### src/rtl/hazard_pkg.sv
`default_nettype none
// ============================================================================
// Module      : hazard_pkg
// Description : Shared types and constants for the pipeline hazard control
//               unit: dmem wait FSM encoding, the x0 register index and a
//               source-operand match helper.
// Revision    : 1.0 - initial release
// ============================================================================
package hazard_pkg;

  // Dmem wait FSM state encoding
  typedef enum logic {
    RUN  = 1'b0,
    WAIT = 1'b1
  } hz_state_e;

  // Architectural zero register; never a real dependency
  localparam logic [4:0] REG_X0 = 5'd0;

  // True when the ID instruction really reads 'src' and it equals 'rd'
  function automatic logic src_match(input logic       use_src,
                                     input logic [4:0] src,
                                     input logic [4:0] rd);
    return use_src && (src == rd);
  endfunction

endpackage
`default_nettype wire

### src/rtl/hazard_control_unit_sat_counter.sv
`default_nettype none
// ============================================================================
// Module      : sat_counter
// Description : Saturating up-counter with synchronous clear. Holds at
//               all-ones instead of wrapping.
// Revision    : 1.0 - initial release
// ============================================================================
module sat_counter #(
  parameter int CNT_W = 32
) (
  input  logic             clk,
  input  logic             clear,
  input  logic             inc,
  output logic [CNT_W-1:0] count
);

  localparam logic [CNT_W-1:0] c_ONE = {{(CNT_W-1){1'b0}}, 1'b1};

  logic [CNT_W-1:0] r_count;

  // Count up on inc, stick at all-ones, clear has priority
  always_ff @(posedge clk) begin
    if (clear) begin
      r_count <= '0;
    end else if (inc && (r_count != '1)) begin
      r_count <= r_count + c_ONE;
    end
  end

  assign count = r_count;

endmodule
`default_nettype wire

### src/rtl/hazard_control_unit.sv
`default_nettype none
// ============================================================================
// Module      : hazard_control_unit
// Description : Stall/flush control for a 5-stage RISC-V pipeline. Handles
//               load-use stalls, data-memory wait freezes with timeout and
//               taken-branch flushes, plus stall/flush performance counters.
// Revision    : 1.0 - initial release
// ============================================================================
module hazard_control_unit
  import hazard_pkg::*;
#(
  parameter int TIMEOUT = 16,
  parameter int CNT_W   = 32
) (
  input  logic             clk,
  input  logic             reset,
  input  logic [4:0]       IF_IDrs1,
  input  logic [4:0]       IF_IDrs2,
  input  logic             IF_IDuseRs1,
  input  logic             IF_IDuseRs2,
  input  logic [4:0]       ID_EXrd,
  input  logic             ID_EXmemRead,
  input  logic             EX_MEMmemRead,
  input  logic             EX_MEMmemWrite,
  input  logic             dmem_ready,
  input  logic             branchTaken,
  output logic             PCWrite,
  output logic             IF_IDWrite,
  output logic             ID_EXWrite,
  output logic             EX_MEMWrite,
  output logic             IF_IDflush,
  output logic             ID_EXflush,
  output logic             MEM_WBflush,
  output logic             dmem_req,
  output logic             busError,
  output logic [CNT_W-1:0] stallCount,
  output logic [CNT_W-1:0] flushCount
);

  // Wait counter only needs to reach TIMEOUT-1
  localparam int                  c_WCNT_W    = (TIMEOUT > 2) ? $clog2(TIMEOUT) : 1;
  localparam logic [c_WCNT_W-1:0] c_WAIT_LAST = c_WCNT_W'(TIMEOUT - 1);
  localparam logic [c_WCNT_W-1:0] c_WAIT_ONE  = c_WCNT_W'(1);

  hz_state_e           r_state,     w_state_nxt;
  logic [c_WCNT_W-1:0] r_wait_cnt,  w_wait_cnt_nxt;
  logic                r_bus_error, w_bus_error_nxt;

  logic w_mem_op;
  logic w_freeze;
  logic w_load_use;
  logic w_branch_flush;

  assign w_mem_op   = EX_MEMmemRead | EX_MEMmemWrite;
  // Once a bus error is latched the memory is considered dead: stop waiting on it
  assign w_freeze   = w_mem_op & ~dmem_ready & ~r_bus_error;
  assign w_load_use = ID_EXmemRead && (ID_EXrd != REG_X0) &&
                      (src_match(IF_IDuseRs1, IF_IDrs1, ID_EXrd) ||
                       src_match(IF_IDuseRs2, IF_IDrs2, ID_EXrd));

  // Pipeline enable/flush decode; priority reset > freeze > branch > load-use
  always_comb begin
    PCWrite        = 1'b1;
    IF_IDWrite     = 1'b1;
    ID_EXWrite     = 1'b1;
    EX_MEMWrite    = 1'b1;
    IF_IDflush     = 1'b0;
    ID_EXflush     = 1'b0;
    MEM_WBflush    = 1'b0;
    dmem_req       = w_mem_op & ~r_bus_error;
    w_branch_flush = 1'b0;
    if (reset) begin
      PCWrite     = 1'b0;
      IF_IDWrite  = 1'b0;
      ID_EXWrite  = 1'b0;
      EX_MEMWrite = 1'b0;
      IF_IDflush  = 1'b1;
      ID_EXflush  = 1'b1;
      MEM_WBflush = 1'b1;
      dmem_req    = 1'b0;
    end else if (w_freeze) begin
      // Whole front of the pipe holds; MEM result is not valid yet
      PCWrite     = 1'b0;
      IF_IDWrite  = 1'b0;
      ID_EXWrite  = 1'b0;
      EX_MEMWrite = 1'b0;
      MEM_WBflush = 1'b1;
    end else if (branchTaken) begin
      // Dependent instruction in ID is squashed anyway, so no load-use stall
      IF_IDflush     = 1'b1;
      ID_EXflush     = 1'b1;
      w_branch_flush = 1'b1;
    end else if (w_load_use) begin
      PCWrite    = 1'b0;
      IF_IDWrite = 1'b0;
      ID_EXflush = 1'b1;
    end
  end

  // Dmem wait FSM next-state and timeout detection
  always_comb begin
    w_state_nxt     = r_state;
    w_wait_cnt_nxt  = r_wait_cnt;
    w_bus_error_nxt = r_bus_error;
    case (r_state)
      RUN: begin
        if (w_freeze) begin
          w_state_nxt    = WAIT;
          w_wait_cnt_nxt = c_WAIT_ONE;
        end
      end
      WAIT: begin
        if (dmem_ready) begin
          w_state_nxt    = RUN;
          w_wait_cnt_nxt = '0;
        end else if (r_wait_cnt == c_WAIT_LAST) begin
          w_state_nxt     = RUN;
          w_wait_cnt_nxt  = '0;
          w_bus_error_nxt = 1'b1;
        end else begin
          w_wait_cnt_nxt = r_wait_cnt + c_WAIT_ONE;
        end
      end
      default: begin
        w_state_nxt    = RUN;
        w_wait_cnt_nxt = '0;
      end
    endcase
  end

  // FSM state, wait counter and sticky bus error registers
  always_ff @(posedge clk) begin
    if (reset) begin
      r_state     <= RUN;
      r_wait_cnt  <= '0;
      r_bus_error <= 1'b0;
    end else begin
      r_state     <= w_state_nxt;
      r_wait_cnt  <= w_wait_cnt_nxt;
      r_bus_error <= w_bus_error_nxt;
    end
  end

  assign busError = r_bus_error;

  sat_counter #(.CNT_W(CNT_W)) u_stall_cnt (
    .clk   (clk),
    .clear (reset),
    .inc   (~reset & ~PCWrite),
    .count (stallCount)
  );

  sat_counter #(.CNT_W(CNT_W)) u_flush_cnt (
    .clk   (clk),
    .clear (reset),
    .inc   (w_branch_flush),
    .count (flushCount)
  );

endmodule
`default_nettype wire

### config.mk
export PLATFORM = asap7
export DESIGN_NAME = hazard_control_unit
export DESIGN_NICKNAME = d
export VERILOG_FILES = /design/src/rtl/hazard_pkg.sv /design/src/rtl/hazard_control_unit_sat_counter.sv /design/src/rtl/hazard_control_unit.sv
export SDC_FILE = /design/constraint.sdc
export NUM_CORES = 1
export LEC_CHECK = 0
export ABC_CLOCK_PERIOD_IN_PS = 340
export BUFFER_PORTS_ARGS = -buffer_cell BUFx2_ASAP7_75t_R
export CAP_MARGIN = 10
export CORE_MARGIN = 1
export CORE_UTILIZATION = 56
export CORNER = BC
export CTS_CLUSTER_SIZE = 14
export DETAILED_ROUTE_END_ITERATION = 10
export HOLD_SLACK_MARGIN = 12.0
export PLACE_DENSITY = 0.93
export SLEW_MARGIN = 20
export SYNTH_ARGS = -nofsm -noshare
export SYNTH_HDL_FRONTEND = slang
export SYNTH_SLANG_ARGS = --single-unit
### constraint.sdc
# times in ps, capacitances in fF
create_clock -name clk -period 340 [get_ports clk]
set_input_delay 68 -clock clk [delete_from_list [all_inputs] [get_ports clk]]
set_output_delay 68 -clock clk [all_outputs]
set_load 10 [all_outputs]
# Yosys cells after proc, flatten, opt, wreduce, memory -nomap -nowiden
# Cells that the tools add are included.
[word_totals]
register_bits = 70
wordCells = 57
out_inout_bits = 73
input_bits = 24
[op_classes]
n_reduce_logical = 9
bitwise_logic = 10
add_sub_neg = 3
mux = 24
eq_ne = 6
[ops]
columns = ["operator", "count"]
rows = [
  ["adder 32 x 1 -> 32 bit (second input constant)", 2],
  ["!= test 32 bit (second input constant)", 2],
  ["two-way mux 1 bit", 19],
  ["two-way mux 4 bit", 3],
  ["equality test 5 bit", 2],
  ["one-hot mux 4 bit (2 select lines)", 1],
  ["logical AND 1 bit", 6],
  ["inverter 1 bit", 5],
  ["nonzero test 5 bit", 1],
  ["adder 4 x 1 -> 4 bit (second input constant)", 1],
  ["bitwise AND 1 bit", 4],
  ["equality test 4 bit (second input constant)", 1],
  ["AND reduction 3 bit", 1],
  ["!= test 2 bit (second input constant)", 1],
  ["one-hot mux 1 bit (2 select lines)", 1],
  ["logical OR 1 bit", 1],
  ["bitwise OR 1 bit", 1],
]

# Logic depth before layout (Yosys ltp)
# Gate-level depths: netlist of run 1.
[depth]
ltp_word = 11
ltp_mapped = 9
ltp_nobuf = 7

# By module
# A second synthesis of run 1 with hierarchy kept.
[unflattened]
hier_cells = 466
hier_area_um2 = 57.897
[by_module_without_submodules]
columns = ["mod", "seq_area_each_um2", "cells_per_inst", "n_inst", "area_per_inst_um2"]
rows = [
  ["sat_counter", 9.331, 198, 2, 24.903],
  ["hazard_control_unit", 1.750, 70, 1, 8.092],
]

# Worst setup path before layout of run 1
# No wires, ideal clock.
[synth_path]
kind = "input-to-output"
startpoint = "in EX_MEMmemRead"
endpoint = "out PCWrite"
path_slack_ps = 17.4
t_arrival_ps = 254.6
path_stages = 8
n_path_buf = 4
required_time_ps = 272.0
path_cell_list = "OA21x2 > AO21x1 > BUFx2 > AO21x1 > BUFx2 > INVx1 > BUFx3 > BUFx2"
[synth_via]
elab_chain_len = 5
[synth_lines]
columns = ["item", "line", "rtl"]
rows = [
  ["start, declared", "hazard_control_unit.sv:23", "input logic EX_MEMmemRead,"],
  ["bitwise OR 1 bit", "hazard_control_unit.sv:54", "assign w_mem_op = EX_MEMmemRead | EX_MEMmemWrite;"],
  ["bitwise AND 1 bit (2 in a row)", "hazard_control_unit.sv:56", "assign w_freeze = w_mem_op & ~dmem_ready & ~r_bus_error;"],
  ["two-way mux 1 bit (2 in a row)", "n/a", ""],
  ["end, declared", "hazard_control_unit.sv:27", "output logic PCWrite,"],
]
# Every way passes these cells.

# Worst setup path in the final report of run 1
[layout_path]
startpoint = "reg u_stall_cnt.r_count[4] (netlist: u_stall_cnt.count[4])"
endpoint = "reg u_stall_cnt.r_count[26] (netlist: u_stall_cnt.count[26])"
[layout_via]
elab_chain_len = 2
word_cells_on_any_way = 3
cone_classes = "1 x add/sub; 1 x eq/ne; 1 x reduce/logical"
[layout_lines]
columns = ["item", "line", "rtl"]
rows = [
  ["start, declared", "hazard_control_unit_sat_counter.sv:19", "logic [CNT_W-1:0] r_count;"],
  ["start signal, assigned", "hazard_control_unit_sat_counter.sv:26", "r_count <= r_count + c_ONE;"],
  ["branches (longest 2 deep; another with adder 32 x 1 -> 32 bit)", "n/a", ""],
]
# Several ways; the timed one is not identified.
# A chain may end at the register's enable or synchronous reset.

==> results of run 1 <==
[registers in the layout, indices dropped and copies added (netlist names)]
name / flops
r_wait_cnt: 4
u_stall_cnt.count: 32
busError: 1
u_flush_cnt.count: 32
r_state: 1
[power groups by stage]
stage / logic [W] / clock network, W / registers (W)
2_1_floorplan: 0.0000577 / 0 / 0.000327
3_3_place_gp: 0.0000705 / 0 / 0.000327
3_5_place_dp: 0.0000713 / 0 / 0.000327
4_1_cts: 0.0000714 / 0.000185 / 0.000314
5_1_grt: 0.0000737 / 0.000193 / 0.000315
6_report: 0.0000714 / 0.000184 / 0.000314
[per-stage QoR]
stage                     hold WS [ps]  setup slack (ps)
final                             40.1              52.9
after global routing              42.3              48.6
after CTS                         40.2              55.7
after detailed placement          39.4              54.8
after global placement            39.0              58.2
after floorplan                   36.9              17.4
[synth_stat cells]
library cell  count
INVx1            85
DFFHQNx1         70
OR3x1            34
OR4x1            30
AND3x1           22
OR2x2            21
BUFx2            20
OAI21x1          20
XNOR2x2          20
AND2x2           17
NAND2x1          17
OR5x1            16
OA211x2          13
AOI21x1          12
AO21x1           11
NOR2x1           10
AO31x2            8
AOI211x1          8
OA31x2            8
AND4x1            5
NOR3x1            5
OA21x2            5
AO32x1            2
BUFx6f            2
AND5x1            1
AO211x2           1
AOI221x1          1
BUFx3             1
BUFx4f            1
[cells by family after synthesis]
group                  Yosys count
AO/OA/AOI/OAI                   89
XOR/XNOR                        20
flip-flops                      70
AND/OR/NAND/NOR                178
buffers and inverters          109
[metal layers]
metal	global-route usage [%]	routed length, um
M2	19.3	398
M3	19.8	593
M7	0	0
M4	4.65	140
M6	0	2
M5	3.01	36
[critical path, delay by kind of cell (launching register included)]
family	cells	cell delay, ps
DFF	1	49
and+or+nand+nor	6	228
[worst min-delay path by stage]
stage / end / cells after the start
final: busError$_SDFFE_PP0P_ / 1
after detailed placement: busError$_SDFFE_PP0P_ / 1
after floorplan: u_flush_cnt.count[31]$_SDFFE_PP0P_ / 1
after CTS: busError$_SDFFE_PP0P_ / 1
after global routing: busError$_SDFFE_PP0P_ / 1
after global placement: u_flush_cnt.count[31]$_SDFFE_PP0P_ / 1
[layout make-up]
type / instances / area [um^2]
inverters: 85 / 3.72
fillers: 532 / 34.1
multi-input cells: 287 / 32.6
flip-flops and latches: 70 / 20.4
repair buffers: 103 / 7.61
well taps: 74 / 2.16
clock buffers: 12 / 1.01
clock inverters: 4 / 0.350
==> summary.md, run 1 <==
| Metric | Value |
|---|---|
| Status | `completed` |
| Sw frac | `between 20 and 30%` |
| Total Power | `between 0.0005 and 0.0006 W` |
| Non-filler cells, final | `approximately 640` |
| Clock power share | `approximately 32%` |
| Critical Path End Type | `register` |
| Sequential share of power | `55.2%` |
| Syn-to-layout area delta | `15.6%` |
| CP startpoint | `u_stall_cnt.count[4]$_SDFFE_PP0P_` |
| Setup TNS | `0 ps` |
| WL/cell | `between 1.5 and 2 um` |
| Nets | `just under 600` |
| Critical Path AT | `between 300 and 400 ps` |
| Initial Utilization | `about 58%` |
| CP Cell Sequence | `OR5x1, OR4x1, OR3x1, OR5x1, OR4x1, NAND2x1` |
| Post-synth top area cell | `DFFHQNx1` |
| CP peak stage delay | `51 ps` |
| Post-CTS setup buffers | `0` |
| Drt total wl | `~1200 um` |
| Core area | `roughly 100 um^2` |
| Total GRT Usage | `under 10%` |
| Worst setup SP type | `register` |
| Die area | `150 um^2` |
| First-pass GRT wire length | `roughly 1900 um` |
| Lkg Pwr | `just over 40 nW` |
| Final clock skew | `roughly 4.4 ps` |
| Final core occ | `~67%` |
| Diodes inserted | `0` |
| R2R depth | `6` |
| Vias/cell | `roughly 7.1` |
| End of the worst register-to-register path | `u_stall_cnt.count[26]$_SDFFE_PP0P_` |
| Mapped Nets | `~500` |
| PD cells | `between 8000 and 9000 nW/um^2` |
| CP Class | `reg -> reg` |
| Synthesis warning total | `1` |
| 1st-iter DRT viols | `roughly 110` |
| Simple-gate share of the synthesized area | `28.9%` |
| Setup violators final | `0` |
| Area contributors post-synth | `DFFHQNx1 35%, INVx1 6.3%, XNOR2x2 5.5%` |
| Worst path slowest cell | `OR4x1` |
| Overflow after GRT | `0` |
| R2R Setup Slk | `~53 ps` |
| Highest-count cells in the layout ignoring fill and taps | `105 x BUFx2, 85 x INVx1, 70 x DFFHQNx1` |
| Adder-Cell Fraction of Synth Area | `0%` |
| Register area share after synthesis | `34.8%` |
| Total placed instance area | `between 60 and 70 um^2` |
| Maximum clock rate | `between 3 and 4 GHz` |
| Post-route ant nets | `0` |
| Most common cell after layout, fill and taps aside | `BUFx2` |
| Max cap viols | `0` |
| Unrepaired setup endpoints after global routing | `no` |
| Mapped Cells | `about 470` |
| Seq cells post-synth | `70` |
| Clock Latency Late Sink | `between 40 and 50 ps` |
| Via count | `roughly 4500` |
| Vias in the first global route | `around 4200` |
| Comb pwr share | `12.5%` |
| Post-Syn Area | `approximately 59 um^2` |
| Fin crit share | `between 80% and 90%` |
| Die Y | `about 12 um` |
| Slew @ Worst Pin | `roughly 140 ps` |
| Post-CTS Resized | `0` |
| TritonCTS clock tree | `built` |
| Critical Path RT | `380 ps` |
| Hold Fails Final Rpt | `0` |
| I/O Buffers | `96` |
| Final min period | `287 ps` |
| Slew Limit Fails | `0` |
| Avg Inst Size Synth | `0.126 um^2` |
| Placed cell count | `about 620` |
| CP Capture Point | `u_stall_cnt.count[26]$_SDFFE_PP0P_` |
| Clock transition at path regs | `around 27 ps` |
| Largest family of logic cells by synthesized area | `simple AND/OR/NAND/NOR gates` |
| Slew headroom | `~57%` |
| Xor/xnor share of the synthesized area | `under 10%` |
| Number of cell rows | `37` |
| Drt drc | `0` |
| Share of the synthesized area in the top cell type | `a little over a third` |
| Gpl congestion | `~0.53` |
| CTS Buf Count | `9` |
| Hold Path Origin | `busError$_SDFFE_PP0P_` |
| Chip width | `around 12 um` |
| CTS H-tree lvls | `3` |
| Clk buf depth | `2` |
| P_sw | `0.000168 W` |
| Worst hold-check path type | `reg -> reg` |
| Final Cell Area | `67.8 um^2` |
| Internal power | `0.000402 W` |
| Reg2reg start | `u_stall_cnt.count[4]$_SDFFE_PP0P_` |
| CP Max Fanout | `9` |
| HPWL Detailed | `around 890 um` |
| First-pass iteration count of the detailed router | `4` |
| CTS root buf | `BUFx2` |
| Compound-cell area share of the yosys netlist | `21.2%` |
| Largest net degree at the start of global routing | `52` |
| Clock tree sinks | `70` |
| I/O Pins | `97` |
| Distinct cells, synth | `29` |
| Cts hold-fix bufs | `0` |
| Layout cell share with drive strength beyond 1 | `a little under two fifths` |
| Peak VDD IR | `3840 uV` |
Power figures use the tool's default switching activity.
==> run 2: changes to the inputs <==
--- a/config.mk
+++ b/config.mk
@@ -5,7 +5,7 @@
 export SDC_FILE = /design/constraint.sdc
 export NUM_CORES = 1
 export LEC_CHECK = 0
-export ABC_CLOCK_PERIOD_IN_PS = 340
+export ABC_CLOCK_PERIOD_IN_PS = 280
 export BUFFER_PORTS_ARGS = -buffer_cell BUFx2_ASAP7_75t_R
 export CAP_MARGIN = 10
 export CORE_MARGIN = 1
==> constraint.sdc (replaced) <==
# times in ps, capacitances in fF
create_clock -name clk -period 280 [get_ports clk]
set_input_delay 56 -clock clk [delete_from_list [all_inputs] [get_ports clk]]
set_output_delay 56 -clock clk [all_outputs]
set_load 10 [all_outputs]
==> run 2 against run 1 <==
Register-to-register slack got worse by 34 ps; cell count rose by 1.9%; routed wire length is 0.94% higher; clock power is 40% higher; via count shrank 0.85%; worst hold slack worse by 3.1 ps; sequential share of layout area shrank 0.61 points; critical path depth is 1 lower; critical path type is now reg -> out; largest power group unchanged.
==> summary.md, run 2 (synthesized netlist as in run 1, its figures left out) <==
| Metric | Value |
|---|---|
| Critical Path RT | `224 ps` |
| Worst Setup Slack, final | `roughly 16 ps` |
| Slew @ Worst Pin | `63.6 ps` |
| Initial Utilization | `57.5%` |
| Highest-count cells in the layout ignoring fill and taps | `104 x BUFx2, 84 x INVx1, 70 x DFFHQNx1` |
| Unrepaired setup endpoints after global routing | `no` |
| Worst setup SP type | `register` |
| Wl on M2 | `roughly 420 um` |
| CP peak stage delay | `between 40 and 50 ps` |
| Layout cell share with drive strength beyond 1 | `between 30% and 40%` |
| Kind of cell adding the most delay to the critical path | `compound AO/OA/AOI/OAI gates` |
| Clock tree sinks | `70` |
| CTS Buf Count | `9` |
| Max cap viols | `0` |
| Clock Latency Late Sink | `approximately 48 ps` |
| Syn-to-layout area delta | `18.0%` |
| CP dominant cell by count | `AO21x1` |
| HPWL Detailed | `approximately 940 um` |
| CP Class | `reg -> out` |
| TritonCTS clock tree | `built` |
| Lkg Pwr | `43.2 nW` |
| Core area | `between 100 and 150 um^2` |
| Via count | `between 4000 and 5000` |
| Drt drc | `0` |
| WP buf/inv | `2` |
| Worst hold-check path type | `in -> reg` |
| CP Cell Sequence | `OA21x2, AO21x1, AO21x1, INVx2, BUFx3` |
| Peak VDD IR | `6750 uV` |
| Hold Fails Final Rpt | `0` |
| Worst path slowest cell | `DFFHQNx1` |
| WL/cell | `~1.8 um` |
| Critical Path AT | `208 ps` |
| Nets | `roughly 590` |
| Post-CTS setup buffers | `0` |
| Hold depth | `4` |
| 1st-iter DRT viols | `83` |
| Vias in the first global route | `about 4400` |
| CTS root buf | `BUFx2` |
| Place WS | `8.76 ps` |
| M3 WL post-DR | `594 um` |
| Final min period | `approximately 260 ps` |
| Diodes inserted | `0` |
| Slew headroom | `about four fifths` |
| Setup violators final | `0` |
| Status | `completed` |
| Most common cell after layout, fill and taps aside | `BUFx2` |
| Total GRT Usage | `under 10%` |
| CP Max Fanout | `8` |
| Clk buf depth | `2` |
| Post-route ant nets | `0` |
| Critical Path End Type | `output port` |
| Filler instances | `489` |
| Overflow after GRT | `0` |
| First-pass iteration count of the detailed router | `4` |
| Largest net degree at the start of global routing | `30` |
| Vias/cell | `just under 7` |
| Fin crit share | `roughly 94%` |
| Setup TNS | `0 ps` |
| I/O Pins | `97` |
| Cts hold-fix bufs | `0` |
| Number of cell rows | `37` |
| R2R depth | `7` |
| First-pass GRT wire length | `about 2000 um` |
| Drt total wl | `approximately 1200 um` |
| CTS H-tree lvls | `3` |
| Die Y | `12.2 um` |
| Final clock skew | `5.06 ps` |
| Chip width | `~12 um` |
| PD cells | `10500 nW/um^2` |
| I/O Buffers | `96` |
| M4 wire len | `~140 um` |
| Total Power | `0.000729 W` |
| Die area | `~150 um^2` |
| Slew Limit Fails | `0` |
| Maximum clock rate | `approximately 3.8 GHz` |
| Critical path depth in cells | `5` |
| Gpl congestion | `approximately 0.54` |
| Clock transition at path regs | `about 26 ps` |
-- run 2: final timing paths --
kind	start	end	slack (ps)
worst max register to register	u_stall_cnt.count[4]$_SDFFE_PP0P_	u_stall_cnt.count[18]$_SDFFE_PP0P_	19
worst min register to register	u_flush_cnt.count[31]$_SDFFE_PP0P_	u_flush_cnt.count[31]$_SDFFE_PP0P_	40
worst min-delay path	dmem_ready	r_state$_SDFF_PP0_	37
worst max-delay path	busError$_SDFFE_PP0P_	PCWrite	16
-- run 2: timing repair --
action,in CTS,in global routing
setup endpoints to repair,2,2
pin swaps,0,0
gates resized for setup,0,3
hold endpoints to repair,0,0
-- run 2: worst register-to-register path, stage by stage (launching register included) --
cell and delay, ps:
DFFHQNx1 50, OR5x1 39, BUFx3 19, OR5x1 36, OR2x2 25, OR5x1 42, OR3x1 27, AOI221x1 12
-- run 2: area by class of cell --
| class | instances | area, um^2 | area share, % |
|---|---|---|---|
| Timing Repair Buffer | 115 | 8.75 | 12.6 |
| Clock buffer | 12 | 1.28 | 1.85 |
| Clock inverter | 4 | 0.321 | 0.463 |
| Multi-Input combinational cell | 287 | 32.6 | 47.0 |
| Inverter | 85 | 3.73 | 5.39 |
| Sequential cell | 70 | 20.4 | 29.5 |
| Tap cell | 74 | 2.16 | 3.12 |
-- run 2: power breakdown --
group | switching, W | internal [W] | total, W
clock | 0.000145 | 0.000112 | 0.000257
combinational | 0.0000550 | 0.0000349 | 0.0000899
sequential | 0.00000403 | 0.000378 | 0.000382
total | 0.000204 | 0.000525 | 0.000729
-- run 2: metrics by stage --
step	std cells	util (%)	hold WS (ps)	instance area, um^2
after floorplan	466	-	36.9	58.7
after global placement	631	66.3	38.8	67.6
after detailed placement	631	66.3	39.0	67.6
after CTS	647	67.8	36.5	69.2
after global routing	647	67.9	38.3	69.2
final	647	67.9	37.0	69.2
-- run 2: metal layers --
layer | share of wire (%) | GRT usage [%] | up-vias
M5 | 3.0 | 2.71 | 0
M6 | 0 | 0 | 0
M4 | 12 | 3.61 | 48
M1 | - | - | 1811
M2 | 35 | 20.8 | 2312
M7 | 0 | 0 | -
M3 | 50 | 20.3 | 275
==> run 3: changes to the inputs <==
--- a/config.mk
+++ b/config.mk
@@ -6,8 +6,9 @@
 export NUM_CORES = 1
 export LEC_CHECK = 0
 export ABC_CLOCK_PERIOD_IN_PS = 280
-export BUFFER_PORTS_ARGS = -buffer_cell BUFx2_ASAP7_75t_R
+export BUFFER_PORTS_ARGS = -buffer_cell BUFx4_ASAP7_75t_R
 export CAP_MARGIN = 10
+export CORE_ASPECT_RATIO = 1.5
 export CORE_MARGIN = 1
 export CORE_UTILIZATION = 56
 export CORNER = BC
==> run 3 against run 2 <==
Routed wire length is 1.7% higher; power is 2.7% higher; clock skew is 1.4 ps lower; utilization is 2.5 points higher; global-route usage is 0.16 points higher; clock power is 4% higher; clock-buffer cell count is 2 higher; final area is 5.0% higher; critical path depth is 3 higher; worst hold slack worse by 13 ps; critical path type is now in -> out; non-clock buffer count stayed put; cell count is 2.5% higher.
==> summary.md, run 3 (synthesized netlist as in run 1, its figures left out) <==
| Metric | Value |
|---|---|
| Status | `completed` |
| Slew headroom | `79.8%` |
| Chip width | `approximately 10 um` |
| Highest-count cells in the layout ignoring fill and taps | `105 x BUFx4, 85 x INVx1, 70 x DFFHQNx1` |
| Clock tree sinks | `70` |
| Filler instances | `498` |
| Clk buf depth | `2` |
| CTS Buf Count | `9` |
| WL/cell | `roughly 1.8 um` |
| Clock Latency Late Sink | `around 47 ps` |
| Clock transition at path regs | `approximately 16 ps` |
| Critical Path AT | `about 220 ps` |
| Slew Limit Fails | `0` |
| Final core occ | `70.3%` |
| Die area | `150 um^2` |
| 1st-iter DRT viols | `83` |
| Post-route ant nets | `0` |
| CTS root buf | `BUFx4` |
| Total GRT Usage | `roughly a tenth` |
| Total Power | `between 0.0007 and 0.0008 W` |
| M4 wire len | `approximately 110 um` |
| Syn-to-layout area delta | `23.9%` |
| Wl on M2 | `approximately 390 um` |
| Vias in the first global route | `4444` |
| CP Class | `in -> out` |
| First-pass GRT wire length | `between 1500 and 2000 um` |
| Final Hold Slack | `23.5 ps` |
| First-pass iteration count of the detailed router | `4` |
| Fin crit share | `between 90% and 100%` |
| Peak VDD IR | `approximately 2600 uV` |
| Initial Utilization | `between 50% and 60%` |
| Critical Path RT | `roughly 220 ps` |
| Number of cell rows | `46` |
| CTS H-tree lvls | `3` |
| M3 WL post-DR | `~660 um` |
| Setup violators final | `0` |
| Via count | `~4500` |
| PD cells | `a little over 10000 nW/um^2` |
| Maximum clock rate | `about 3.6 GHz` |
| TritonCTS clock tree | `built` |
| Setup TNS | `0 ps` |
| CP Max Fanout | `16` |
| HPWL Detailed | `~940 um` |
| Diodes inserted | `0` |
| Final clock skew | `around 3.7 ps` |
| Final min period | `275 ps` |
| Drt total wl | `between 1000 and 1500 um` |
| Worst hold-check path type | `in -> reg` |
| Critical Path End Type | `output port` |
| Core area | `slightly above 100 um^2` |
| Drt drc | `0` |
| Vias/cell | `6.83` |
| Worst setup SP type | `input pin` |
| I/O Buffers | `96` |
| Largest net degree at the start of global routing | `35` |
| Slew @ Worst Pin | `approximately 65 ps` |
| Overflow after GRT | `0` |
| Die Y | `14.5 um` |
| Unrepaired setup endpoints after global routing | `no` |
| Lkg Pwr | `47.2 nW` |
| Cts hold-fix bufs | `0` |
| Max cap viols | `0` |
| Gpl congestion | `0.560` |
| Hold Fails Final Rpt | `0` |
| Most common cell after layout, fill and taps aside | `BUFx4` |
| Layout cell share with drive strength beyond 1 | `between 30% and 40%` |
| Nets | `around 600` |
| I/O Pins | `97` |
-- run 3: path summary, 6_finish.rpt --
| kind | startpoint | to | slack [ps] | cells past startpoint |
|---|---|---|---|---|
| setup / recovery | ID_EXrd[4] | PCWrite | 5 | 8 |
| hold / removal | reset | r_wait_cnt[3]$_SDFFE_PP0P_ | 24 | 2 |
| setup reg to reg | u_stall_cnt.count[4]$_SDFFE_PP0P_ | u_stall_cnt.count[18]$_SDFFE_PP0P_ | 21 | 7 |
| hold reg to reg | u_flush_cnt.count[31]$_SDFFE_PP0P_ | u_flush_cnt.count[31]$_SDFFE_PP0P_ | 39 | 1 |
-- run 3: power breakdown --
part / leakage (nW) / total [W] / switching, W / internal [W]
logic: 34.3 / 0.0000971 / 0.0000548 / 0.0000422
registers: 11.5 / 0.000384 / 0.00000403 / 0.000379
clock network: 1.32 / 0.000268 / 0.000126 / 0.000142
-- run 3: metrics by stage --
stage / setup slack, ps / area [um^2] / std cells
6_report: 5.23 / 72.7 / 663
2_1_floorplan: 2.75 / 58.7 / 466
4_1_cts: 2.91 / 72.6 / 662
5_1_grt: 0.603 / 72.7 / 663
3_3_place_gp: 9.10 / 70.9 / 648
3_5_place_dp: 7.10 / 70.9 / 648
-- run 3: cell type report --
class	instances	area [um^2]	share of cell area, %
inverters	85	3.72	5.12
flip-flops and latches	70	20.4	28.1
well taps	92	2.68	3.69
clock buffers	14	1.65	2.27
repair buffers	115	11.6	16.0
multi-input cells	287	32.6	44.8
-- run 3: critical path, cell delays in order --
cell     delay [ps]
BUFx4            18
XNOR2x2          21
AND4x1           21
AO32x1           23
AO21x1           17
INVx1             8
BUFx6f           17
BUFx4            31
-- run 3: metal layers --
layer  up-vias  GRT usage (%)  part of all wire [%]
M1        1809              -                     -
M2        2415           18.1                    32
M3         253           22.3                    55
M4          51           4.19                   9.5
M5           0           3.22                   3.3
M6           0              0                     0
M7           -              0                     0
-- run 3: what timing repair did --
item / 4_1_cts / 5_1_grt
setup buffers: 0 / 1
endpoints found under the setup margin: 0 / 2
gates resized for setup: 0 / 0
